This run uses the ASAP7 PDK with modified .lib files. The gates' delay, capacitance and power values were changed, so the results differ from those of the original ASAP7. The other PDK files (.lef, .gds, wire RC) are unchanged.

## config.mk

```make
export PLATFORM = asap7
export DESIGN_NAME = cmp_fwd_unit_flat
export DESIGN_NICKNAME = d
export VERILOG_FILES = /design/src/rtl/cmp_fwd_if.sv /design/src/rtl/cmp_fwd_unit.sv /design/src/flat_wrapper.sv
export SDC_FILE = /design/constraint.sdc
export NUM_CORES = 1
export LEC_CHECK = 0
export ABC_AREA = 1
export BUFFER_PORTS_ARGS = -buffer_cell BUFx4_ASAP7_75t_R
export CAP_MARGIN = 15
export CORE_MARGIN = 2
export CORE_UTILIZATION = 45
export CORNER = WC
export CTS_CLUSTER_SIZE = 20
export DETAILED_ROUTE_END_ITERATION = 10
export PLACE_DENSITY = 0.8
export SLEW_MARGIN = 20
export SYNTH_ARGS = -nofsm -noshare
export SYNTH_HDL_FRONTEND = slang
export SYNTH_SLANG_ARGS = --single-unit
export TNS_END_PERCENT = 20
export WC_NLDM_LIB_FILES = /design/modified/asap7sc7p5t_AO_RVT_SS_nldm_211120.lib /design/modified/asap7sc7p5t_INVBUF_RVT_SS_nldm_220122.lib /design/modified/asap7sc7p5t_OA_RVT_SS_nldm_211120.lib /design/modified/asap7sc7p5t_SIMPLE_RVT_SS_nldm_211120.lib /design/modified/asap7sc7p5t_SEQ_RVT_SS_nldm_220123.lib
```

## constraint.sdc

```tcl
# times in ps, capacitances in fF
create_clock -name clk -period 940 [get_ports clk]
set_clock_uncertainty 20 [all_clocks]
set_input_delay 47 -clock clk [delete_from_list [all_inputs] [get_ports clk]]
set_output_delay 47 -clock clk [all_outputs]
set_load 2 [all_outputs]
```

## src/rtl/cmp_fwd_if.sv

```systemverilog
// ---------------------------------------------------------------------------
// cmp_fwd_if
// Purpose : Bundles the decode-side request, the in-flight result bus and the
//           forwarding/stall response of the compare forwarding unit.
// Signals : id_valid, id_rs, id_rf, id_wen, id_dst, id_tnew, flush, stg_data
//           (driven by the pipeline, master side); cmp_op, fwd_sel, stall,
//           stall_cnt (driven by the forwarding unit, slave side).
// ---------------------------------------------------------------------------
interface cmp_fwd_if #(
    parameter int DW    = 32,
    parameter int AW    = 5,
    parameter int NOPS  = 2,
    parameter int DEPTH = 3
) ();
    logic                  id_valid;
    logic [NOPS*AW-1:0]    id_rs;
    logic [NOPS*DW-1:0]    id_rf;
    logic                  id_wen;
    logic [AW-1:0]         id_dst;
    logic [1:0]            id_tnew;
    logic                  flush;
    logic [DEPTH*DW-1:0]   stg_data;
    logic [NOPS*DW-1:0]    cmp_op;
    logic [NOPS*2-1:0]     fwd_sel;
    logic                  stall;
    logic [15:0]           stall_cnt;

    modport master (
        output id_valid, id_rs, id_rf, id_wen, id_dst, id_tnew, flush, stg_data,
        input  cmp_op, fwd_sel, stall, stall_cnt
    );

    modport slave (
        input  id_valid, id_rs, id_rf, id_wen, id_dst, id_tnew, flush, stg_data,
        output cmp_op, fwd_sel, stall, stall_cnt
    );
endinterface

```

## src/rtl/cmp_fwd_unit.sv

```systemverilog
// ---------------------------------------------------------------------------
// cmp_fwd_unit
// Purpose : Decode-stage operand forwarding for compare/branch operands.
//           Tracks DEPTH in-flight writers (0=E, 1=M, 2=W) and, per operand,
//           forwards the youngest matching ready result or requests a stall
//           when the youngest matching writer has not produced its result.
// Ports   : clk   - clock, rising edge
//           reset - asynchronous, active-high
//           bus   - cmp_fwd_if slave: decode request, stage results in;
//                   cmp_op / fwd_sel / stall / stall_cnt out
// ---------------------------------------------------------------------------
module cmp_fwd_unit #(
    parameter int DW    = 32,
    parameter int AW    = 5,
    parameter int NOPS  = 2,
    parameter int DEPTH = 3
) (
    input  logic     clk,
    input  logic     reset,
    cmp_fwd_if.slave bus
);

    // In-flight table, index 0 is the youngest entry (E stage)
    logic              r_valid [DEPTH];
    logic [AW-1:0]     r_dst   [DEPTH];
    logic [1:0]        r_tnew  [DEPTH];
    logic [15:0]       r_stall_cnt;

    logic [NOPS-1:0]   w_op_stall;
    logic [NOPS*DW-1:0] w_cmp_op;
    logic [NOPS*2-1:0] w_fwd_sel;
    logic              w_stall;
    logic              w_accept;

    genvar gi;
    generate
        for (gi = 0; gi < NOPS; gi++) begin : g_op
            logic [AW-1:0] w_rs;
            logic          w_hit;
            logic [1:0]    w_hit_tnew;
            logic [1:0]    w_hit_sel;
            logic [DW-1:0] w_hit_data;
            logic          w_fwd;

            assign w_rs = bus.id_rs[gi*AW +: AW];

            always_comb begin
                w_hit      = 1'b0;
                w_hit_tnew = 2'd0;
                w_hit_sel  = 2'd0;
                w_hit_data = '0;
                // Walk oldest to youngest so the youngest match wins; an older
                // ready copy must never mask a younger not-ready writer.
                for (int i = DEPTH - 1; i >= 0; i--) begin
                    if (r_valid[i] && (r_dst[i] == w_rs)) begin
                        w_hit      = 1'b1;
                        w_hit_tnew = r_tnew[i];
                        w_hit_sel  = 2'(i + 1);
                        w_hit_data = bus.stg_data[i*DW +: DW];
                    end
                end
                // Register 0 is hard-wired, never forwarded
                if (w_rs == '0) begin
                    w_hit = 1'b0;
                end
            end

            // Not-ready youngest match falls back to id_rf (value is don't-care
            // because decode is held), never to an older entry.
            assign w_fwd          = !reset && w_hit && (w_hit_tnew == 2'd0);
            assign w_op_stall[gi] = w_hit && (w_hit_tnew != 2'd0);
            assign w_cmp_op[gi*DW +: DW] = w_fwd ? w_hit_data : bus.id_rf[gi*DW +: DW];
            assign w_fwd_sel[gi*2 +: 2]  = w_fwd ? w_hit_sel : 2'd0;
        end
    endgenerate

    // Flush dominates: the killed instruction neither stalls nor enters E
    assign w_stall  = !reset && bus.id_valid && !bus.flush && (|w_op_stall);
    assign w_accept = bus.id_valid && !bus.flush && !w_stall;

    always_ff @(posedge clk or posedge reset) begin
        if (reset) begin
            for (int i = 0; i < DEPTH; i++) begin
                r_valid[i] <= 1'b0;
                r_dst[i]   <= '0;
                r_tnew[i]  <= 2'd0;
            end
        end else begin
            // Writers to register 0 are recorded as bubbles
            r_valid[0] <= w_accept && bus.id_wen && (bus.id_dst != '0);
            r_dst[0]   <= w_accept ? bus.id_dst : '0;
            r_tnew[0]  <= w_accept ? bus.id_tnew : 2'd0;
            for (int i = 1; i < DEPTH; i++) begin
                r_valid[i] <= r_valid[i-1];
                r_dst[i]   <= r_dst[i-1];
                r_tnew[i]  <= (r_tnew[i-1] == 2'd0) ? 2'd0 : (r_tnew[i-1] - 2'd1);
            end
        end
    end

    always_ff @(posedge clk or posedge reset) begin
        if (reset) begin
            r_stall_cnt <= 16'd0;
        end else if (w_stall && (r_stall_cnt != 16'hFFFF)) begin
            r_stall_cnt <= r_stall_cnt + 16'd1;
        end
    end

    assign bus.cmp_op    = w_cmp_op;
    assign bus.fwd_sel   = w_fwd_sel;
    assign bus.stall     = w_stall;
    assign bus.stall_cnt = r_stall_cnt;

endmodule

```

## src/flat_wrapper.sv

```systemverilog
// flat-port wrapper written by rule: the top's interface ports become plain ports
module cmp_fwd_unit_flat 
#(
    parameter int DW    = 32,
    parameter int AW    = 5,
    parameter int NOPS  = 2,
    parameter int DEPTH = 3
)
  (clk, reset, bus_id_valid, bus_id_rs, bus_id_rf, bus_id_wen, bus_id_dst, bus_id_tnew, bus_flush, bus_stg_data, bus_cmp_op, bus_fwd_sel, bus_stall, bus_stall_cnt);
  cmp_fwd_if #(.DW(DW), .AW(AW), .NOPS(NOPS), .DEPTH(DEPTH)) bus_i ();
  input  logic clk;
  input  logic reset;
  input wire logic [$bits(bus_i.id_valid)-1:0] bus_id_valid;
  input wire logic [$bits(bus_i.id_rs)-1:0] bus_id_rs;
  input wire logic [$bits(bus_i.id_rf)-1:0] bus_id_rf;
  input wire logic [$bits(bus_i.id_wen)-1:0] bus_id_wen;
  input wire logic [$bits(bus_i.id_dst)-1:0] bus_id_dst;
  input wire logic [$bits(bus_i.id_tnew)-1:0] bus_id_tnew;
  input wire logic [$bits(bus_i.flush)-1:0] bus_flush;
  input wire logic [$bits(bus_i.stg_data)-1:0] bus_stg_data;
  output wire logic [$bits(bus_i.cmp_op)-1:0] bus_cmp_op;
  output wire logic [$bits(bus_i.fwd_sel)-1:0] bus_fwd_sel;
  output wire logic [$bits(bus_i.stall)-1:0] bus_stall;
  output wire logic [$bits(bus_i.stall_cnt)-1:0] bus_stall_cnt;
  assign bus_i.id_valid = bus_id_valid;
  assign bus_i.id_rs = bus_id_rs;
  assign bus_i.id_rf = bus_id_rf;
  assign bus_i.id_wen = bus_id_wen;
  assign bus_i.id_dst = bus_id_dst;
  assign bus_i.id_tnew = bus_id_tnew;
  assign bus_i.flush = bus_flush;
  assign bus_i.stg_data = bus_stg_data;
  assign bus_cmp_op = bus_i.cmp_op;
  assign bus_fwd_sel = bus_i.fwd_sel;
  assign bus_stall = bus_i.stall;
  assign bus_stall_cnt = bus_i.stall_cnt;
  cmp_fwd_unit #(.DW(DW), .AW(AW), .NOPS(NOPS), .DEPTH(DEPTH)) u_core (.clk(clk), .reset(reset), .bus(bus_i));
endmodule
```

## asap7_excerpts/config.mk

```make
# From asap7/config.mk (excerpt)
# The design's config.mk overrides what is set with ?=.
export DONT_USE_CELLS          = *x1p*_ASAP7* *xp*_ASAP7*
export DONT_USE_CELLS          += SDF* ICG*
export PLACE_DENSITY ?= 0.60
export MIN_ROUTING_LAYER       ?= M2
export MIN_CLK_ROUTING_LAYER   ?= M4
export MAX_ROUTING_LAYER       ?= M7
```

## asap7_excerpts/tech.lef

```lef
# From asap7/lef/asap7_tech_1x_201209.lef (excerpt)
LAYER M1
  TYPE ROUTING ;
  DIRECTION VERTICAL ;
  PITCH 0.036 ;
  WIDTH 0.018 ;
END M1
LAYER M2
  TYPE ROUTING ;
  DIRECTION HORIZONTAL ;
  WIDTH 0.018 ;
  PITCH 0.045 0.036 ;
END M2
LAYER M3
  TYPE ROUTING ;
  DIRECTION VERTICAL ;
  PITCH 0.036 ;
  WIDTH 0.018 ;
END M3
LAYER M4
  TYPE ROUTING ;
  DIRECTION HORIZONTAL ;
  PITCH 0.048 ;
  WIDTH 0.024 ;
END M4
LAYER M5
  TYPE ROUTING ;
  DIRECTION VERTICAL ;
  PITCH 0.048 ;
  WIDTH 0.024 ;
END M5
LAYER M6
  TYPE ROUTING ;
  DIRECTION HORIZONTAL ;
  PITCH 0.064 ;
  WIDTH 0.032 ;
END M6
LAYER M7
  TYPE ROUTING ;
  DIRECTION VERTICAL ;
  PITCH 0.064 ;
  WIDTH 0.032 ;
  TYPE ROUTING ;
  DIRECTION VERTICAL ;
END M7
# From asap7/lef/asap7sc7p5t_28_R_1x_220121a.lef (excerpt)
SITE asap7sc7p5t
  CLASS CORE ;
  SIZE 0.054 BY 0.270 ;
END asap7sc7p5t
```

## asap7_excerpts/setRC.tcl

```tcl
# From asap7/setRC.tcl (excerpt)
# kohm/um and fF/um, for estimates until the routed wires are extracted.
set_layer_rc -layer M2 -resistance 4.62311E-02 -capacitance 1.84542E-01
set_layer_rc -layer M3 -resistance 3.63251E-02 -capacitance 1.53955E-01
set_layer_rc -layer M4 -resistance 2.03083E-02 -capacitance 1.89434E-01
set_layer_rc -layer M5 -resistance 1.93005E-02 -capacitance 1.71593E-01
set_layer_rc -layer M6 -resistance 1.18619E-02 -capacitance 1.76146E-01
set_layer_rc -layer M7 -resistance 1.25311E-02 -capacitance 1.47030E-01
set_wire_rc -signal -resistance 3.23151E-02 -capacitance 1.73323E-01
set_wire_rc -clock -resistance 5.13971E-02 -capacitance 1.44549E-01
```

## asap7_excerpts/modified/cells.lib

```liberty
/* Modified .lib (not the original ASAP7 values) */
/* An excerpt, not the whole library; the values are the modified ones that the flow read. It holds,
   for a selection of cell families, the type with the most total area after synthesis of the first
   run. It also covers part of the worst setup path after synthesis of the first run. Some of that
   path's arcs have their delay table, with only the index points near the path's slews and loads.
   Of an arc's conditions, only those that set its delay on the path are kept. Further tables are
   examples, with their first few index points only. Units and nominal conditions, the same in each
   file, are given once. Everything else is left out. */
/* /design/modified/asap7sc7p5t_AO_RVT_SS_nldm_211120.lib (modified) */
library (asap7sc7p5t_AO_RVT_SS_nldm_211120) {
  delay_model : table_lookup;
  capacitive_load_unit (1,ff);
  leakage_power_unit : "1pW";
  time_unit : "1ps";
  voltage_unit : "1V";
  input_threshold_pct_fall : 50;
  input_threshold_pct_rise : 50;
  nom_voltage : 0.63;
  output_threshold_pct_fall : 50;
  output_threshold_pct_rise : 50;
  slew_lower_threshold_pct_fall : 10;
  slew_lower_threshold_pct_rise : 10;
  slew_upper_threshold_pct_fall : 90;
  slew_upper_threshold_pct_rise : 90;
  lu_table_template (delay_template_7x7_x1) {
    variable_1 : input_net_transition;
    variable_2 : total_output_net_capacitance;
  }
  power_lut_template (power_template_7x7_x1) {
    variable_1 : input_transition_time;
    variable_2 : total_output_net_capacitance;
  }
  cell (AO21x1_ASAP7_75t_R) {
    area : 0.08748;
    pin (Y) {
      direction : output;
      function : "(A1 * A2) + (B)";
      timing () {
        related_pin : "B";
        timing_sense : positive_unate;
        timing_type : combinational;
        when : "(!A1 * A2)";
        cell_rise (delay_template_7x7_x1) {
          index_1 ("10, 20, 40, 80");
          index_2 ("0.72, 1.44, 2.88");
          values ( \
            "25.3483, 31.1629, 42.2877", \
            "29.5042, 35.3136, 46.4791", \
            "36.1986, 42.0905, 53.2687", \
            "45.5682, 51.5436, 62.7755" \
          );
        }
      }
    }
    pin (A1) {
      direction : input;
      capacitance : 0.44762;
    }
    pin (A2) {
      direction : input;
      capacitance : 0.459579;
    }
    pin (B) {
      direction : input;
      capacitance : 0.460353;
    }
  }
  cell (AOI221x1_ASAP7_75t_R) {
    area : 0.20412;
    leakage_power () {
      value : 959.38;
    }
    pin (Y) {
      direction : output;
      function : "(!A1 * !B1 * !C) + (!A1 * !B2 * !C) + (!A2 * !B1 * !C) + (!A2 * !B2 * !C)";
      timing () {
        related_pin : "C";
        timing_sense : negative_unate;
        timing_type : combinational;
        when : "(A1 * !A2 * B1 * !B2)";
        cell_rise (delay_template_7x7_x1) {
          index_1 ("10, 20, 40");
          index_2 ("0.72, 1.44, 2.88");
          values ( \
            "23.6008, 31.8953, 47.96", \
            "26.5895, 34.7847, 51.0055", \
            "32.6895, 41.5876, 57.827" \
          );
        }
      }
      internal_power () {
        related_pin : "C";
        when : "(!A1 * !A2 * !B1 * !B2)";
        rise_power (power_template_7x7_x1) {
          index_1 ("5, 10, 20");
          index_2 ("0.72, 1.44, 2.88");
          values ( \
            "0.272249, 0.275184, 0.277187", \
            "0.270252, 0.271281, 0.27278", \
            "0.263792, 0.268404, 0.267483" \
          );
        }
      }
    }
    pin (A1) {
      direction : input;
      capacitance : 0.714168;
    }
    pin (A2) {
      direction : input;
      capacitance : 0.674883;
    }
    pin (B1) {
      direction : input;
      capacitance : 0.715257;
    }
    pin (B2) {
      direction : input;
      capacitance : 0.680543;
    }
    pin (C) {
      direction : input;
      capacitance : 0.71046;
    }
  }
}
/* /design/modified/asap7sc7p5t_INVBUF_RVT_SS_nldm_220122.lib (modified) */
library (asap7sc7p5t_INVBUF_RVT_SS_nldm_211120) {
  lu_table_template (delay_template_7x7_x1) {
    variable_1 : input_net_transition;
    variable_2 : total_output_net_capacitance;
  }
  cell (BUFx2_ASAP7_75t_R) {
    area : 0.0729;
    leakage_power () {
      value : 924.091;
    }
    pin (Y) {
      direction : output;
      function : "A";
    }
    pin (A) {
      direction : input;
      capacitance : 0.582475;
    }
  }
  cell (BUFx6f_ASAP7_75t_R) {
    area : 0.1458;
    pin (Y) {
      direction : output;
      function : "A";
      timing () {
        related_pin : "A";
        timing_sense : positive_unate;
        timing_type : combinational;
        cell_fall (delay_template_7x7_x1) {
          index_1 ("40, 80");
          index_2 ("5.76, 11.52");
          values ( \
            "69.5912, 79.5877", \
            "88.0821, 98.675" \
          );
        }
      }
    }
    pin (A) {
      direction : input;
      capacitance : 1.28713;
    }
  }
  cell (INVx1_ASAP7_75t_R) {
    area : 0.04374;
    leakage_power () {
      value : 311.15;
    }
    pin (Y) {
      direction : output;
      function : "!A";
      timing () {
        related_pin : "A";
        timing_sense : negative_unate;
        timing_type : combinational;
        cell_rise (delay_template_7x7_x1) {
          index_1 ("5, 10, 20");
          index_2 ("23.04, 46.08");
          values ( \
            "267.244, 524.68", \
            "270.324, 527.797", \
            "276.703, 533.797" \
          );
        }
      }
    }
    pin (A) {
      direction : input;
      capacitance : 0.763971;
    }
  }
}
/* /design/modified/asap7sc7p5t_OA_RVT_SS_nldm_211120.lib (modified) */
library (asap7sc7p5t_OA_RVT_SS_nldm_211120) {
  lu_table_template (delay_template_7x7_x1) {
    variable_1 : input_net_transition;
    variable_2 : total_output_net_capacitance;
  }
  power_lut_template (power_template_7x7_x1) {
    variable_1 : input_transition_time;
    variable_2 : total_output_net_capacitance;
  }
  cell (OA21x2_ASAP7_75t_R) {
    area : 0.10206;
    leakage_power () {
      value : 1023.23;
    }
    pin (Y) {
      direction : output;
      function : "(A1 * B) + (A2 * B)";
      timing () {
        related_pin : "A1";
        timing_sense : positive_unate;
        timing_type : combinational;
        cell_rise (delay_template_7x7_x1) {
          index_1 ("5, 10");
          index_2 ("1.44, 2.88");
          values ( \
            "33.217, 39.5994", \
            "34.9012, 41.2925" \
          );
        }
      }
      internal_power () {
        related_pin : "B";
        when : "(!A1 * A2)";
        rise_power (power_template_7x7_x1) {
          index_1 ("5, 10");
          index_2 ("1.44, 2.88, 5.76");
          values ( \
            "0.194092, 0.202618, 0.210562", \
            "0.191376, 0.199602, 0.207683" \
          );
        }
      }
    }
    pin (A1) {
      direction : input;
      capacitance : 0.666907;
    }
    pin (A2) {
      direction : input;
      capacitance : 0.705801;
    }
    pin (B) {
      direction : input;
      capacitance : 0.69109;
    }
  }
}
/* /design/modified/asap7sc7p5t_SIMPLE_RVT_SS_nldm_211120.lib (modified) */
library (asap7sc7p5t_SIMPLE_RVT_SS_nldm_211120) {
  lu_table_template (delay_template_7x7_x1) {
    variable_1 : input_net_transition;
    variable_2 : total_output_net_capacitance;
  }
  cell (AND2x2_ASAP7_75t_R) {
    area : 0.08748;
    leakage_power () {
      value : 1716.43;
    }
    pin (Y) {
      direction : output;
      function : "(A * B)";
      timing () {
        related_pin : "A";
        timing_sense : positive_unate;
        timing_type : combinational;
        cell_rise (delay_template_7x7_x1) {
          index_1 ("80, 160, 320");
          index_2 ("1.44, 2.88");
          values ( \
            "82.84, 93.6489", \
            "102.589, 113.892", \
            "128.718, 141.063" \
          );
        }
      }
    }
    pin (A) {
      direction : input;
      capacitance : 0.53252;
    }
    pin (B) {
      direction : input;
      capacitance : 0.583562;
    }
  }
  cell (NAND2x1_ASAP7_75t_R) {
    area : 0.08748;
    leakage_power () {
      value : 805.721;
    }
    pin (Y) {
      direction : output;
      function : "(!A) + (!B)";
      timing () {
        related_pin : "B";
        timing_sense : negative_unate;
        timing_type : combinational;
        cell_fall (delay_template_7x7_x1) {
          index_1 ("40, 80, 160");
          index_2 ("1.44, 2.88, 5.76");
          values ( \
            "33.9906, 45.8877, 65.2976", \
            "44.2034, 60.6545, 84.9831", \
            "57.0477, 79.6413, 113.459" \
          );
        }
      }
    }
    pin (A) {
      direction : input;
      capacitance : 1.05438;
    }
    pin (B) {
      direction : input;
      capacitance : 1.05387;
    }
  }
  cell (NOR2x1_ASAP7_75t_R) {
    area : 0.08748;
    leakage_power () {
      value : 541.012;
    }
    pin (Y) {
      direction : output;
      function : "(!A * !B)";
      timing () {
        related_pin : "A";
        timing_sense : negative_unate;
        timing_type : combinational;
        cell_rise (delay_template_7x7_x1) {
          index_1 ("5, 10");
          index_2 ("0.72, 1.44, 2.88");
          values ( \
            "24.961, 33.2847, 49.7504", \
            "27.8825, 36.2679, 52.8012" \
          );
        }
      }
    }
    pin (A) {
      direction : input;
      capacitance : 1.12825;
    }
    pin (B) {
      direction : input;
      capacitance : 1.14678;
    }
  }
  cell (OR5x1_ASAP7_75t_R) {
    area : 0.11664;
    leakage_power () {
      value : 506.316;
    }
    pin (Y) {
      direction : output;
      function : "(A) + (B) + (C) + (D) + (E)";
      timing () {
        related_pin : "A";
        timing_sense : positive_unate;
        timing_type : combinational;
        cell_rise (delay_template_7x7_x1) {
          index_1 ("5, 10, 20");
          index_2 ("0.72, 1.44, 2.88");
          values ( \
            "46.3004, 56.23, 74.7794", \
            "49.8051, 59.7439, 78.3167", \
            "57.1783, 67.0677, 85.6491" \
          );
        }
      }
    }
    pin (A) {
      direction : input;
      capacitance : 0.627975;
    }
    pin (B) {
      direction : input;
      capacitance : 0.565161;
    }
    pin (C) {
      direction : input;
      capacitance : 0.563152;
    }
    pin (D) {
      direction : input;
      capacitance : 0.564816;
    }
    pin (E) {
      direction : input;
      capacitance : 0.613171;
    }
  }
  cell (TIEHIx1_ASAP7_75t_R) {
    area : 0.04374;
    leakage_power () {
      value : 0.880246;
    }
    pin (H) {
      direction : output;
      function : "1";
    }
  }
  cell (XOR2x2_ASAP7_75t_R) {
    area : 0.16038;
    leakage_power () {
      value : 1349.53;
    }
    pin (Y) {
      direction : output;
      function : "(A * !B) + (!A * B)";
      timing () {
        related_pin : "A";
        timing_sense : positive_unate;
        timing_type : combinational;
        when : "!B";
        cell_rise (delay_template_7x7_x1) {
          index_1 ("5, 10");
          index_2 ("1.44, 2.88");
          values ( \
            "42.7635, 50.6677", \
            "44.6491, 52.5364" \
          );
        }
      }
    }
    pin (A) {
      direction : input;
      capacitance : 0.999761;
    }
    pin (B) {
      direction : input;
      capacitance : 1.06336;
    }
  }
}
/* /design/modified/asap7sc7p5t_SEQ_RVT_SS_nldm_220123.lib (modified) */
library (asap7sc7p5t_SEQ_RVT_SS_nldm_220123) {
  lu_table_template (delay_template_7x7) {
    variable_1 : input_net_transition;
    variable_2 : total_output_net_capacitance;
  }
  power_lut_template (passive_power_template_7x1) {
    variable_1 : input_transition_time;
  }
  cell (DFFASRHQNx1_ASAP7_75t_R) {
    area : 0.37908;
    leakage_power () {
      value : 2682.94;
    }
    pin (QN) {
      direction : output;
      function : "IQN";
      timing () {
        related_pin : "CLK";
        timing_sense : non_unate;
        timing_type : rising_edge;
        cell_rise (delay_template_7x7) {
          index_1 ("5, 10");
          index_2 ("0.72, 1.44");
          values ( \
            "99.5427, 110.275", \
            "101.974, 112.726" \
          );
        }
      }
    }
    pin (CLK) {
      direction : input;
      capacitance : 0.559837;
      internal_power () {
        when : "(!D * !RESETN * !SETN * !QN)";
        rise_power (passive_power_template_7x1) {
          index_1 ("5, 10");
          values ( \
            "0.210145, 0.208589" \
          );
        }
      }
    }
    pin (D) {
      direction : input;
      capacitance : 0.680876;
    }
    pin (RESETN) {
      direction : input;
      capacitance : 0.908192;
    }
    pin (SETN) {
      direction : input;
      capacitance : 1.32407;
    }
    ff (IQN,IQNN) {
      clear : "!SETN";
      clocked_on : "CLK";
      next_state : "!D";
      preset : "!RESETN";
    }
  }
}
```

# results with the modified .lib
## Yosys cells after proc, flatten, opt, wreduce, memory -nomap -nowiden

Index checks and enable logic that the tools add are counted.
W data, S select, Z words.

- Flip-flop bits (word level): 40
- Input bits: 182
- Output and inout port bits: 85
- Logic and storage cells: 87

- Add/sub/neg operators: 3
- Equal/unequal tests: 7
- Muxes and demuxes: 34
- Reductions and logical operators: 33

Operator list:

| cell | count |
|---|---|
| $mux W32 | 8 |
| $mux W2 | 17 |
| $eq A5 B5 Y1 | 6 |
| $logic_and A1 B1 Y1 | 20 |
| $add A16 B1 Y16 const B | 1 |
| $ne A16 B16 Y1 const B | 1 |
| $logic_not A5 Y1 | 2 |
| $logic_not A2 Y1 | 4 |
| $mux W1 | 8 |
| $mux W5 | 1 |
| $reduce_bool A5 Y1 | 1 |
| $reduce_bool A2 Y1 | 2 |
| $sub A2 B1 Y2 const B | 2 |
| $logic_not A1 Y1 | 3 |
| $reduce_or A2 Y1 | 1 |

## Depth between registers and ports, before layout

Gate-level depths: netlist of the first run.

- Depth after elaboration: 13
- Gate-level depth with buffers: 15
- Depth with buffers taken out: 13

## Worst setup path after synthesis of the first run

OpenSTA, ideal clock, no wires.

- Kind: in2out
- Start point: input port reset
- End point: output port bus_cmp_op[13]
- Data arrival time: 972.6 ps
- Required time: 873.0 ps
- Path slack: -99.6 ps
- Cell stages on the path: 7
- Path buffers: 2
- Cell sequence: INVx1 AND2x2 NAND2x1 BUFx6f BUFx6f AOI221x1 AO21x1

- Longest elaborated chain between the ends: 4

Ends and longest elaborated chain:

| what | RTL line | RTL |
|---|---|---|
| from (decl) | flat_wrapper.sv:12 | `input logic reset;` |
| $logic_not A1 Y1 | cmp_fwd_unit.sv:70 | `assign w_fwd = !reset && w_hit && (w_hit_tnew == 2'd0);` |
| $logic_and A1 B1 Y1 (2 in a row) | cmp_fwd_unit.sv:70 |  |
| $mux W32 | cmp_fwd_unit.sv:72 | `assign w_cmp_op[gi*DW +: DW] = w_fwd ? w_hit_data : bus.id_rf[gi*DW +: DW];` |
| to (decl) | flat_wrapper.sv:21 | `output wire logic [$bits(bus_i.cmp_op)-1:0] bus_cmp_op;` |

No other way between the ends.

## Worst setup path after layout of the first run

- Start point: register u_core.r_dst[0] (netlist bit)
- End point: output port bus_cmp_op[2]

- Longest elaborated chain between the ends: 9
- Elaborated cells on any way between the ends: 16
- Classes of those cells: eq/ne (1); mux (11); reduce/logical (4)

Ends and longest elaborated chain:

| what | RTL line | RTL |
|---|---|---|
| from (decl) | cmp_fwd_unit.sv:25 | `logic [AW-1:0] r_dst [DEPTH];` |
| from (signal, indexed assignment) | cmp_fwd_unit.sv:95 | `r_dst[i] <= r_dst[i-1];` |
| $eq A5 B5 Y1 (*) | cmp_fwd_unit.sv:55 | `if (r_valid[i] && (r_dst[i] == w_rs)) begin` |
| $logic_and A1 B1 Y1 (*) | cmp_fwd_unit.sv:55 |  |
| $mux W1 (3 in a row) | cmp_fwd_unit.sv:55 |  |
| $mux W1 | cmp_fwd_unit.sv:63 | `if (w_rs == '0) begin` |
| $logic_and A1 B1 Y1 (2 in a row) | cmp_fwd_unit.sv:70 |  |
| $mux W32 (*) | cmp_fwd_unit.sv:72 |  |

Mark *: on every way between the ends. The rest lies on a longest branch, timed or not.

## The excerpt's cells in the synthesized netlist of the first run

Cells by type:

| cell | count | area of all instances (um^2) |
|---|---|---|
| DFFASRHQNx1 | 40 | 15.163 |
| AOI221x1 | 64 | 13.064 |
| OA21x2 | 74 | 7.552 |
| NAND2x1 | 85 | 7.436 |
| AO21x1 | 69 | 6.036 |
| XOR2x2 | 36 | 5.774 |
| INVx1 | 106 | 4.636 |
| BUFx2 | 32 | 2.333 |
| BUFx6f | 9 | 1.312 |
| AND2x2 | 13 | 1.137 |
| NOR2x1 | 12 | 1.050 |
| OR5x1 | 2 | 0.233 |
| TIEHIx1 | 1 | 0.044 |
| types not in the excerpt (17) | 74 | 8.850 |
| total | 617 | 74.620 |

## Worst setup path after synthesis of the first run, arc by arc

OpenSTA, ideal clock, no wires.

- Kind: in2out
- Input arrival: 47.0 ps

Arcs:

| cell | pins | edge in and out | input slew (ps) | load (fF) | cell delay (ps) | arrival at the output (ps) |
|---|---|---|---|---|---|---|
| INVx1 | A -> Y | fall -> rise | 0.0 | 37.39 | 424.5 | 471.5 |
| AND2x2 | A -> Y | rise -> rise | 929.0 | 1.05 | 223.8 | 695.3 |
| NAND2x1 | B -> Y | rise -> fall | 78.2 | 1.87 | 48.6 | 743.9 |
| BUFx6f | A -> Y | fall -> fall | 56.1 | 8.62 | 82.1 | 826.0 |
| BUFx6f | A -> Y | fall -> fall | 41.0 | 7.09 | 72.4 | 898.4 |
| AOI221x1 | C -> Y | fall -> rise | 35.2 | 0.46 | 28.0 | 926.4 |
| AO21x1 | B -> Y | rise -> rise | 39.3 | 2.00 | 46.2 | 972.6 |

- Data arrival time: 972.6 ps
- Required time: 873.0 ps
- Path slack: -99.6 ps

# results with the modified .lib
==> reports/results.ini, run 1 <==
[die]
fp.dieW_um=16.88
initial_core_util_pct=45.95
pin_count=267
coreArea_um2=162.4
placement_rows=47
die-height_um=16.88
die_area_um2=284.8

[worst_setup_path]
rr_startpoint=u_core.r_dst[13]
ff2ff_setup_slack_ps=-27
capturing_instance_or_port_of_the_critical_path=bus_cmp_op[2]
worst_ep_arrival_time_ps=1062
r2r.worst_path.cells=13
worst_setup_path_startpoint=u_core.r_dst[0]
path_class=register to output port
timing.critical_path.from_type=register
path_max_fanout=6
worstReg2RegEnd=u_core.bus.stall_cnt[3]
cp.required_ps=873
timing.critical_path.to_type=output port

[clocking]
cts_inserted_buffers=5
cts_tree=built
worst_setup_hold_path_clk_slew_ps=69
clock_tree.htree_level_count=2
clock_latency_ps=165
clock-sinks=40
root_buffer=BUFx4_ASAP7_75t_R
cts.path.max_buffers=2

[routing]
wirelength_m2_um=836
detailedRoute.firstIterationViolations=109
firstDrtPassIters=4
routed_via_density=6.798
postRouteWirelength_mm=2.606
m3_length_mm=1.169
post-route-drc-count=0
m4WireLength_um=332
post_drt_wl_per_cell_um=2.461
antenna_left=0
num_vias=7199

[cells_and_area]
insertedDiodeCount=0
fin_util_pct=70.97
share_of_post_route_cells_with_drive_strength_above_1_pct=52.75
layout.nets=1146
layout.cells.non_filler=1059
area_delta_synth_final_pct=54.46
layout.cell_area.non_filler_um2=115.3

[synthesis]
ys_ff_latch=40
ys_async_sr_fraction_pct=100.0
area_of_the_mapped_netlist_um2=74.62
largest_family_of_logic_cells_by_synthesized_area=compound AO/OA/AOI/OAI gates
synth_cell_types=30
synth.largest_area_cell=DFFASRHQNx1_ASAP7_75t_R
synthesis.yosys.warnings=1
synth_area_per_cell_um2=0.1209
synth.most_common_cell=INVx1_ASAP7_75t_R
synthesis.instances=617
synth_largest_type_area_fraction_pct=20.32
synth_fa_ha_area_share_pct=0
top_flip_flop_cell_by_instance_count_after_synthesis=DFFASRHQNx1_ASAP7_75t_R
synth.area.top_cells=DFFASRHQNx1_ASAP7_75t_R 20%, AOI221x1_ASAP7_75t_R 18%, OA21x2_ASAP7_75t_R 10%, NAND2x1_ASAP7_75t_R 10%, AO21x1_ASAP7_75t_R 8.1%
compound_gate_portion_of_the_synthesized_area_pct=40.48
yosys.area_share.xor_xnor_pct=7.737
synth_sequential_area_ratio_pct=20.32
yosys.area_share.simple_pct=19.07
synth_commonest_cells=106 x INVx1_ASAP7_75t_R, 85 x NAND2x1_ASAP7_75t_R, 74 x OA21x2_ASAP7_75t_R, 69 x AO21x1_ASAP7_75t_R, 64 x AOI221x1_ASAP7_75t_R

[pwr]
share_of_total_power_consumed_by_net_switching_pct=30.84
clkPwrFrac_pct=24.4
ir_drop_mv=0.5694
proportion_of_power_drawn_by_flip_flops_and_latches_pct=23.3
post-layout-total-power_mw=0.1149
power.internal_mw=0.07866
power.density_nw_per_um2=997.1
power_leakage_nw=811.5
p_sw_mw=0.03544
share_comb_of_total_power_pct=52.2

[global_route]
grt_start_max_net_pins=41
grt_pass1_vias=6854
global_route_wire_length_before_repair_mm=3.825
grt_util_all_layers_pct=10.63
grt_overflow=0

[sta]
hold_viol=0
timing.final.ws_setup_ps=-189.4
hold-worst-slack_ps=13.13
tmin_final_ps=1129
grt_setup_unrepaired=true
slew_limit_headroom_pct=24.46
report.final.slew_viol_count=0
maxClockFrequency_ghz=0.8854
setup_viol_count_final=73
period_share_pct=120.2
worst_pin_slew_ps=241.7

[placement]
dp.cells=1015
place_area_um2=106.2
hpwl_mm=1.998
io_buffers=266
gp_routability_congestion=0.5790

[worst_hold_path]
min_delay_worst_type=input pin to register
min_path_cells=4

[run_status]
violations=setup timing
result_of_the_run=finished, violations left

[flow_run]
drv_cap=0

==> logic make-up (layout without fill, tap and decap cells) <==
group / count (synthesis) / count (layout)
other: 1 / 40
XOR/XNOR: 36 / 36
AO/OA/AOI/OAI: 237 / 237
buffers and inverters: 159 / 467
AND/OR/NAND/NOR: 144 / 145
flip-flops: 40 / 40
==> power groups by stage <==
stage	clock [mW]	sequential, mW	combinational, mW
floorplan	0	0.0276	0.0208
global placement	0	0.0276	0.0529
detailed placement	0	0.0276	0.0531
CTS	0.0283	0.0268	0.0592
global route	0.0296	0.0269	0.0619
finish	0.0281	0.0268	0.0600
==> sequential cells by signal, summed over array words and instances, names as in the netlist <==
signal	count
u_core.bus.stall_cnt	16
u_core.r_dst	15
u_core.r_tnew	6
u_core.r_valid	3
==> cells in the final DEF (no fill, tap or decap), types with 27 or more instances in the layout <==
cell type / synthesis / final
AOI221x1_ASAP7_75t_R: 64 / 64
OA21x2_ASAP7_75t_R: 74 / 74
XOR2x2_ASAP7_75t_R: 36 / 36
BUFx4_ASAP7_75t_R: 0 / 202
DFFASRHQNx1_ASAP7_75t_R: 40 / 40
TIEHIx1_ASAP7_75t_R: 1 / 40
NAND2x1_ASAP7_75t_R: 85 / 80
AOI21x1_ASAP7_75t_R: 27 / 27
INVx1_ASAP7_75t_R: 106 / 102
BUFx6f_ASAP7_75t_R: 9 / 83
BUFx2_ASAP7_75t_R: 32 / 44
AO21x1_ASAP7_75t_R: 69 / 69
==> routing by layer <==
metal / GRT usage, % / up-vias
M1: - / 2741
M4: 3.608 / 172
M7: 0 / -
M5: 6.024 / 2
M6: 0 / 2
M2: 21.62 / 3732
M3: 20.81 / 550
==> critical path, stage by stage (launching register included) <==
cell                     delay [ps]
DFFASRHQNx1_ASAP7_75t_R         158
XOR2x2_ASAP7_75t_R               91
NAND3x1_ASAP7_75t_R              31
NOR2x1_ASAP7_75t_R               51
INVx1_ASAP7_75t_R                44
AOI21x1_ASAP7_75t_R              46
NAND2x1_ASAP7_75t_R              33
AOI21x1_ASAP7_75t_R              39
INVx2_ASAP7_75t_R                60
NAND2x2_ASAP7_75t_R              88
BUFx6f_ASAP7_75t_R               94
AOI221x1_ASAP7_75t_R             37
AO21x1_ASAP7_75t_R               65
BUFx6f_ASAP7_75t_R               59
==> layout make-up <==
cell class	instances	area [um^2]
clock buffers	6	0.6269
clock inverters	2	0.1166
fillers	800	47.15
inverters	117	5.453
multi-input cells	418	50.93
flip-flops and latches	40	15.16
well taps	94	2.741
tie cells	40	1.750
repair buffers	342	38.48
==> stage by stage <==
| step | TNS (ps) | setup slack [ps] |
|---|---|---|
| 2_1_floorplan | 0 | 21.93 |
| 3_3_place_gp | -110.5 | -16.14 |
| 3_5_place_dp | -434.5 | -26.52 |
| 4_1_cts | -11473 | -185.1 |
| 5_1_grt | -15047 | -232.0 |
| 6_report | -11755 | -189.4 |
==> worst min-delay path by stage <==
stage	slack, ps	to	startpoint
after floorplan	56	u_core.r_dst[10]	bus_id_dst[0]
after global placement	93	u_core.bus.stall_cnt[5]	u_core.bus.stall_cnt[5]
after detailed placement	94	u_core.bus.stall_cnt[5]	u_core.bus.stall_cnt[5]
after CTS	10	u_core.r_valid[2]	bus_id_wen
after global routing	8	u_core.r_tnew[5]	reset
final	13	u_core.r_valid[2]	bus_id_wen
==> timing repair <==
action / 4_1_cts / 5_1_grt
endpoints found under the setup margin: 86 / 90
hold buffers: 15 / 1
pin swaps: 31 / 8
setup buffers: 3 / 1
resized for setup: 178 / 9
hold endpoints to repair: 8 / 7
cloned: 12 / 0
Note: power is estimated with default switching activity, not from simulation.
==> inputs of run 2 (changes only) <==
--- a/config.mk
+++ b/config.mk
@@ -8,12 +8,14 @@
 export ABC_AREA = 1
 export BUFFER_PORTS_ARGS = -buffer_cell BUFx4_ASAP7_75t_R
 export CAP_MARGIN = 15
+export CELL_PAD_IN_SITES_DETAIL_PLACEMENT = 0
+export CELL_PAD_IN_SITES_GLOBAL_PLACEMENT = 1
 export CORE_MARGIN = 2
-export CORE_UTILIZATION = 45
+export CORE_UTILIZATION = 33
 export CORNER = WC
 export CTS_CLUSTER_SIZE = 20
 export DETAILED_ROUTE_END_ITERATION = 10
-export PLACE_DENSITY = 0.8
+export PLACE_DENSITY_LB_ADDON = 0.1
 export SLEW_MARGIN = 20
 export SYNTH_ARGS = -nofsm -noshare
 export SYNTH_HDL_FRONTEND = slang
# results with the modified .lib
==> run 2 against run 1 <==
  * Die area rose by 27%
  * The run still ends with setup timing unresolved
  * Clock-buffer cell count rose by 2
  * First-iteration DRC count is 10% lower
  * Power decreased by 1.0%
  * Critical endpoint is now bus_cmp_op[23]
==> reports/results.ini, run 2 (synthesis gave the netlist of run 1 again) <==
[run_status]
result_of_the_run=finished, violations left
violations=setup timing

[clocking]
cts_tree=built
cts_inserted_buffers=5
clock_tree.htree_level_count=2
worst_setup_hold_path_clk_slew_ps=66
cts.path.max_buffers=2
clock_latency_ps=160
root_buffer=BUFx4_ASAP7_75t_R
clock-sinks=40

[sta]
timing.final.ws_setup_ps=-195.8
worst_pin_slew_ps=236.6
tmin_final_ps=1136
setup_viol_count_final=75
report.final.slew_viol_count=0
maxClockFrequency_ghz=0.8805
hold_viol=0
period_share_pct=120.8
grt_setup_unrepaired=true
slew_limit_headroom_pct=26.06

[routing]
detailedRoute.firstIterationViolations=98
antenna_left=0
postRouteWirelength_mm=2.785
post-route-drc-count=0
num_vias=7206
firstDrtPassIters=3
routed_via_density=6.605
post_drt_wl_per_cell_um=2.553

[worst_setup_path]
timing.critical_path.from_type=register
critical_path.most_common_cell=NAND2x2_ASAP7_75t_R
path_max_fanout=8
path_class=register to output port
timing.critical_path.to_type=output port
cp.buffers_inverters=5
critPathSlowestCell=DFFASRHQNx1_ASAP7_75t_R
cp.required_ps=873
critical-path-top-delay-family=buffers and inverters
cpPeakStageDelay_ps=161
worst_ep_arrival_time_ps=1069
worstPathCellList=XOR2x2, AND3x4, NAND2x2, NOR2x1, AOI21x1, INVx2, NAND2x2, BUFx6f, BUFx12f, BUFx3, AO21x1, BUFx4

[die]
die-height_um=19.04
coreArea_um2=222.1
placement_rows=55
pin_count=267
initial_core_util_pct=33.59
die_area_um2=362.4
fp.dieW_um=19.04

[flow_run]
drv_cap=0

[global_route]
grt_start_max_net_pins=34
grt_overflow=0
grt_pass1_vias=7152
global_route_wire_length_before_repair_mm=4.106
grt_util_all_layers_pct=8.992

[cells_and_area]
layout_commonest_cell=BUFx4_ASAP7_75t_R
layout.nets=1162
number_of_flip_flops_in_the_largest_register=16
area_delta_synth_final_pct=55.49
insertedDiodeCount=0
layout.cells.non_filler=1091
fin_util_pct=52.24
layout.cell_area.non_filler_um2=116.0
share_of_post_route_cells_with_drive_strength_above_1_pct=53.01
most_frequent_cells_in_the_layout=228 x BUFx4_ASAP7_75t_R, 102 x INVx1_ASAP7_75t_R, 83 x NAND2x1_ASAP7_75t_R

[pwr]
power_leakage_nw=817.7
power.density_nw_per_um2=980.1
ir_drop_mv=0.4761

[placement]
gp_routability_congestion=0.5606
io_buffers=266
place_area_um2=107.4
hpwl_mm=2.169
dp.cells=1041

[worst_hold_path]
min_delay_worst_type=input pin to register

[run 2: changes by cell type in the layout (fill, tap and decap cells not counted), sizes merged]
cell and delta:
BUF +18, INV -2
[run 2: cell type report]
cell class / instances / area, um^2
inverter: 117 / 5.497
fill: 1210 / 106.1
multi-input combinational: 418 / 50.94
tie: 40 / 1.750
timing repair buffer: 358 / 38.70
clock buffer: 8 / 0.7727
tap: 110 / 3.208
sequential: 40 / 15.16
[run 2: worst register-to-register path: stages, from the launching register on]
cell,delay [ps]
DFFASRHQNx1_ASAP7_75t_R,161
XOR2x2_ASAP7_75t_R,80
AND3x4_ASAP7_75t_R,87
NAND2x2_ASAP7_75t_R,64
NOR2x1_ASAP7_75t_R,59
AOI21x1_ASAP7_75t_R,49
BUFx2_ASAP7_75t_R,73
NAND2x1_ASAP7_75t_R,34
AOI21x1_ASAP7_75t_R,51
BUFx6f_ASAP7_75t_R,87
NAND2x1_ASAP7_75t_R,33
AOI21x1_ASAP7_75t_R,37
INVx1_ASAP7_75t_R,44
AOI21x1_ASAP7_75t_R,28
[run 2: path summary, 6_finish.rpt]
check	cells past startpoint	end	start	slack, ps
worst max-delay path	12	bus_cmp_op[23]	u_core.r_dst[12]	-196
worst min-delay path	4	u_core.r_valid[2]	bus_id_wen	17
worst max register to register	13	u_core.bus.stall_cnt[4]	u_core.r_dst[12]	-5
worst min register to register	1	u_core.r_valid[1]	u_core.r_valid[2]	91
max in group asynchronous	6	u_core.bus.stall_cnt[4]	reset	630
min in group asynchronous	4	u_core.r_dst[10]	reset	29
[run 2: power breakdown]
group          switching, mW  internal, mW  total (mW)
clock                 0.0145        0.0139      0.0284
combinational         0.0186        0.0392      0.0586
sequential          0.000888        0.0258      0.0268
[run 2: metal layers]
metal  track usage, %  wire (um)
M7                  0          0
M3              17.28       1258
M4              3.368        256
M6                  0          0
M2              17.97        978
M5              5.594        291
[run 2: per-stage QoR]
| step | setup slack (ps) | power, mW | hold slack, ps | TNS (ps) |
|---|---|---|---|---|
| 2_1_floorplan | 21.93 | 0.04840 | 55.79 | 0 |
| 3_3_place_gp | -28.50 | 0.08064 | 95.08 | -1097 |
| 3_5_place_dp | -33.83 | 0.08099 | 95.90 | -1531 |
| 4_1_cts | -202.4 | 0.1134 | 12.49 | -12917 |
| 5_1_grt | -242.7 | 0.1178 | 7.630 | -15953 |
| 6_report | -195.8 | 0.1137 | 17.02 | -12027 |
[run 2: what timing repair did]
item | CTS | global route
hold buffers | 17 | 0
cloned | 10 | 0
endpoints found under the hold margin | 24 | 0
gates resized for setup | 113 | 17
setup buffers | 7 | 0
endpoints found under the setup margin | 83 | 90
pin swaps | 29 | 5
==> inputs of run 3 (changes only) <==
--- a/config.mk
+++ b/config.mk
@@ -15,7 +15,8 @@
 export CORNER = WC
 export CTS_CLUSTER_SIZE = 20
 export DETAILED_ROUTE_END_ITERATION = 10
-export PLACE_DENSITY_LB_ADDON = 0.1
+export MAX_ROUTING_LAYER = M5
+export PLACE_DENSITY_LB_ADDON = 0.3
 export SLEW_MARGIN = 20
 export SYNTH_ARGS = -nofsm -noshare
 export SYNTH_HDL_FRONTEND = slang
# results with the modified .lib
==> run 3 against run 2 <==
  * The flow still finishes with violations (setup timing)
  * Clock power decreased by 9.2%
  * Clock-buffer cell count decreased by 2
  * Die area unchanged
  * Fmax decreased by 0.86%
  * Worst setup slack got worse by 9.8 ps
  * First-iteration DRC count decreased by 13%
  * Sequential power about the same
  * Critical path depth decreased by 1
  * Critical path type unchanged
==> reports/results.ini, run 3 (synthesis gave the netlist of run 1 again) <==
[clocking]
cts.path.max_buffers=2
clock-sinks=40
root_buffer=BUFx4_ASAP7_75t_R
cts_inserted_buffers=5
worst_setup_hold_path_clk_slew_ps=69
clock_tree.htree_level_count=2
clock_latency_ps=160
cts_tree=built

[worst_setup_path]
worstPathCellList=XOR2x2, AND3x1, NAND2x2, OA21x2, AOI21x1, INVx2, NAND2x2, BUFx8, AOI221x1, AO21x1, BUFx4
worst_ep_arrival_time_ps=1079
critical-path-top-delay-family=buffers and inverters
timing.critical_path.to_type=output port
critPathSlowestCell=DFFASRHQNx1_ASAP7_75t_R
cp.buffers_inverters=3
path_class=register to output port
timing.critical_path.from_type=register
critical_path.most_common_cell=NAND2x2_ASAP7_75t_R
cpPeakStageDelay_ps=163
path_max_fanout=8
cp.required_ps=873

[die]
initial_core_util_pct=33.59
fp.dieW_um=19.04
coreArea_um2=222.1
die-height_um=19.04
pin_count=267
die_area_um2=362.4
placement_rows=55

[placement]
io_buffers=266
hpwl_mm=2.063
gp_routability_congestion=0.6191
dp.cells=1041

[pwr]
clkPwrFrac_pct=23.5
proportion_of_power_drawn_by_flip_flops_and_latches_pct=24.4
share_comb_of_total_power_pct=52.1
share_of_total_power_consumed_by_net_switching_pct=30.65
power_leakage_nw=790.3
p_sw_mw=0.03363
power.density_nw_per_um2=958.6
power.internal_mw=0.07531
ir_drop_mv=0.6529

[routing]
antenna_left=0
wirelength_m2_um=999
num_vias=7034
post-route-drc-count=0
routed_via_density=6.519
postRouteWirelength_mm=2.655
detailedRoute.firstIterationViolations=85
firstDrtPassIters=4
m4WireLength_um=249
m3_length_mm=1.152
post_drt_wl_per_cell_um=2.461

[cells_and_area]
insertedDiodeCount=0
layout.cells.non_filler=1079
layout.nets=1151
most_frequent_cells_in_the_layout=242 x BUFx4_ASAP7_75t_R, 103 x INVx1_ASAP7_75t_R, 82 x NAND2x1_ASAP7_75t_R
layout_commonest_cell=BUFx4_ASAP7_75t_R
number_of_flip_flops_in_the_largest_register=16
area_delta_synth_final_pct=53.40
share_of_post_route_cells_with_drive_strength_above_1_pct=52.53

[flow_run]
drv_cap=0

[sta]
worst_pin_slew_ps=239.4
report.final.slew_viol_count=0
tmin_final_ps=1146
grt_setup_unrepaired=true
period_share_pct=121.9
slew_limit_headroom_pct=25.20
hold_viol=0
totalNegativeSetupSlack_ps=-12787
maxClockFrequency_ghz=0.8729
timing.final.ws_setup_ps=-205.6
setup_viol_count_final=78

[global_route]
grt_overflow=0
grt_util_all_layers_pct=10.79
global_route_wire_length_before_repair_mm=3.840
grt_start_max_net_pins=64
grt_pass1_vias=6710

[worst_hold_path]
min_delay_worst_type=input pin to register

[run_status]
result_of_the_run=finished, violations left
violations=setup timing

==> run 3: cell count changes in the layout (fill, tap and decap cells not counted), moves of 4 or more <==
cell                 change
BUFx4f_ASAP7_75t_R       -4
BUFx16f_ASAP7_75t_R      +5
BUFx12f_ASAP7_75t_R      -6
BUFx3_ASAP7_75t_R        -6
BUFx4_ASAP7_75t_R       +14
BUFx6f_ASAP7_75t_R      -17
==> run 3: area by class of cell <==
| class | count | area [um^2] |
|---|---|---|
| clock buffers | 6 | 0.5832 |
| well taps | 110 | 3.208 |
| repair buffers | 348 | 37.54 |
| inverters | 117 | 5.511 |
| flip-flops and latches | 40 | 15.16 |
| tie cells | 40 | 1.750 |
| clock inverters | 1 | 0.05832 |
| fillers | 1215 | 107.7 |
| multi-input cells | 417 | 50.65 |
==> run 3: repair_timing <==
action,CTS,global route
setup buffers,0,4
hold buffers,17,0
pin swaps,8,11
setup endpoints to repair,75,90
endpoints found under the hold margin,17,0
gates cloned,2,6
gates resized for setup,62,25
==> run 3: per-stage QoR <==
| step | hold slack [ps] | cell area, um^2 | total power, mW | setup WS [ps] | utilization [%] |
|---|---|---|---|---|---|
| after detailed placement | 94.99 | 107.8 | 0.08095 | -24.01 | 48.53 |
| after CTS | 14.22 | 111.6 | 0.1097 | -208.0 | 50.22 |
| after global routing | 10.50 | 114.5 | 0.1138 | -253.4 | 51.53 |
| after floorplan | 55.79 | 76.34 | 0.04840 | 21.93 | - |
| final | 17.44 | 114.5 | 0.1097 | -205.6 | 51.53 |
| after global placement | 94.09 | 107.8 | 0.08087 | -23.88 | 48.53 |
==> run 3: worst paths after layout <==
path / from / end / slack (ps) / cells after the start
min in group asynchronous: reset / u_core.r_tnew[1] / 25 / 4
worst min register to register: u_core.bus.stall_cnt[5] / u_core.bus.stall_cnt[5] / 93 / 1
worst max register to register: u_core.r_dst[11] / u_core.bus.stall_cnt[8] / -9 / 12
max in group asynchronous: reset / u_core.bus.stall_cnt[10] / 533 / 7
worst min-delay path: bus_id_wen / u_core.r_valid[2] / 17 / 4
worst max-delay path: u_core.r_dst[11] / bus_cmp_op[54] / -206 / 11
==> run 3: worst reg2reg max path, stage delays in order (launching register included) <==
cell and delay, ps:
DFFASRHQNx1_ASAP7_75t_R 163, XOR2x2_ASAP7_75t_R 89, AND3x1_ASAP7_75t_R 91, NAND2x2_ASAP7_75t_R 66
NOR2x1_ASAP7_75t_R 52, AOI21x1_ASAP7_75t_R 40, BUFx2_ASAP7_75t_R 70, NAND2x1_ASAP7_75t_R 45
AOI21x1_ASAP7_75t_R 43, BUFx6f_ASAP7_75t_R 86, OAI21x1_ASAP7_75t_R 45, INVx3_ASAP7_75t_R 69
AOI21x1_ASAP7_75t_R 32
==> run 3: metal layers <==
layer	vias up	GRT usage (%)	share of wire, %
M5	0	4.297	9.5
M1	2749	-	-
M6	0	-	0
M3	445	15.74	43
M7	-	-	0
M4	148	2.758	9.4
M2	3692	17.83	38
==> run 3: power groups by stage <==
stage	Sequential, mW	Combinational (mW)	Clock, mW
final	0.0268	0.0571	0.0258
after global placement	0.0276	0.0533	0
after detailed placement	0.0276	0.0533	0
after global routing	0.0268	0.0592	0.0278
after CTS	0.0268	0.0564	0.0265
after floorplan	0.0276	0.0208	0
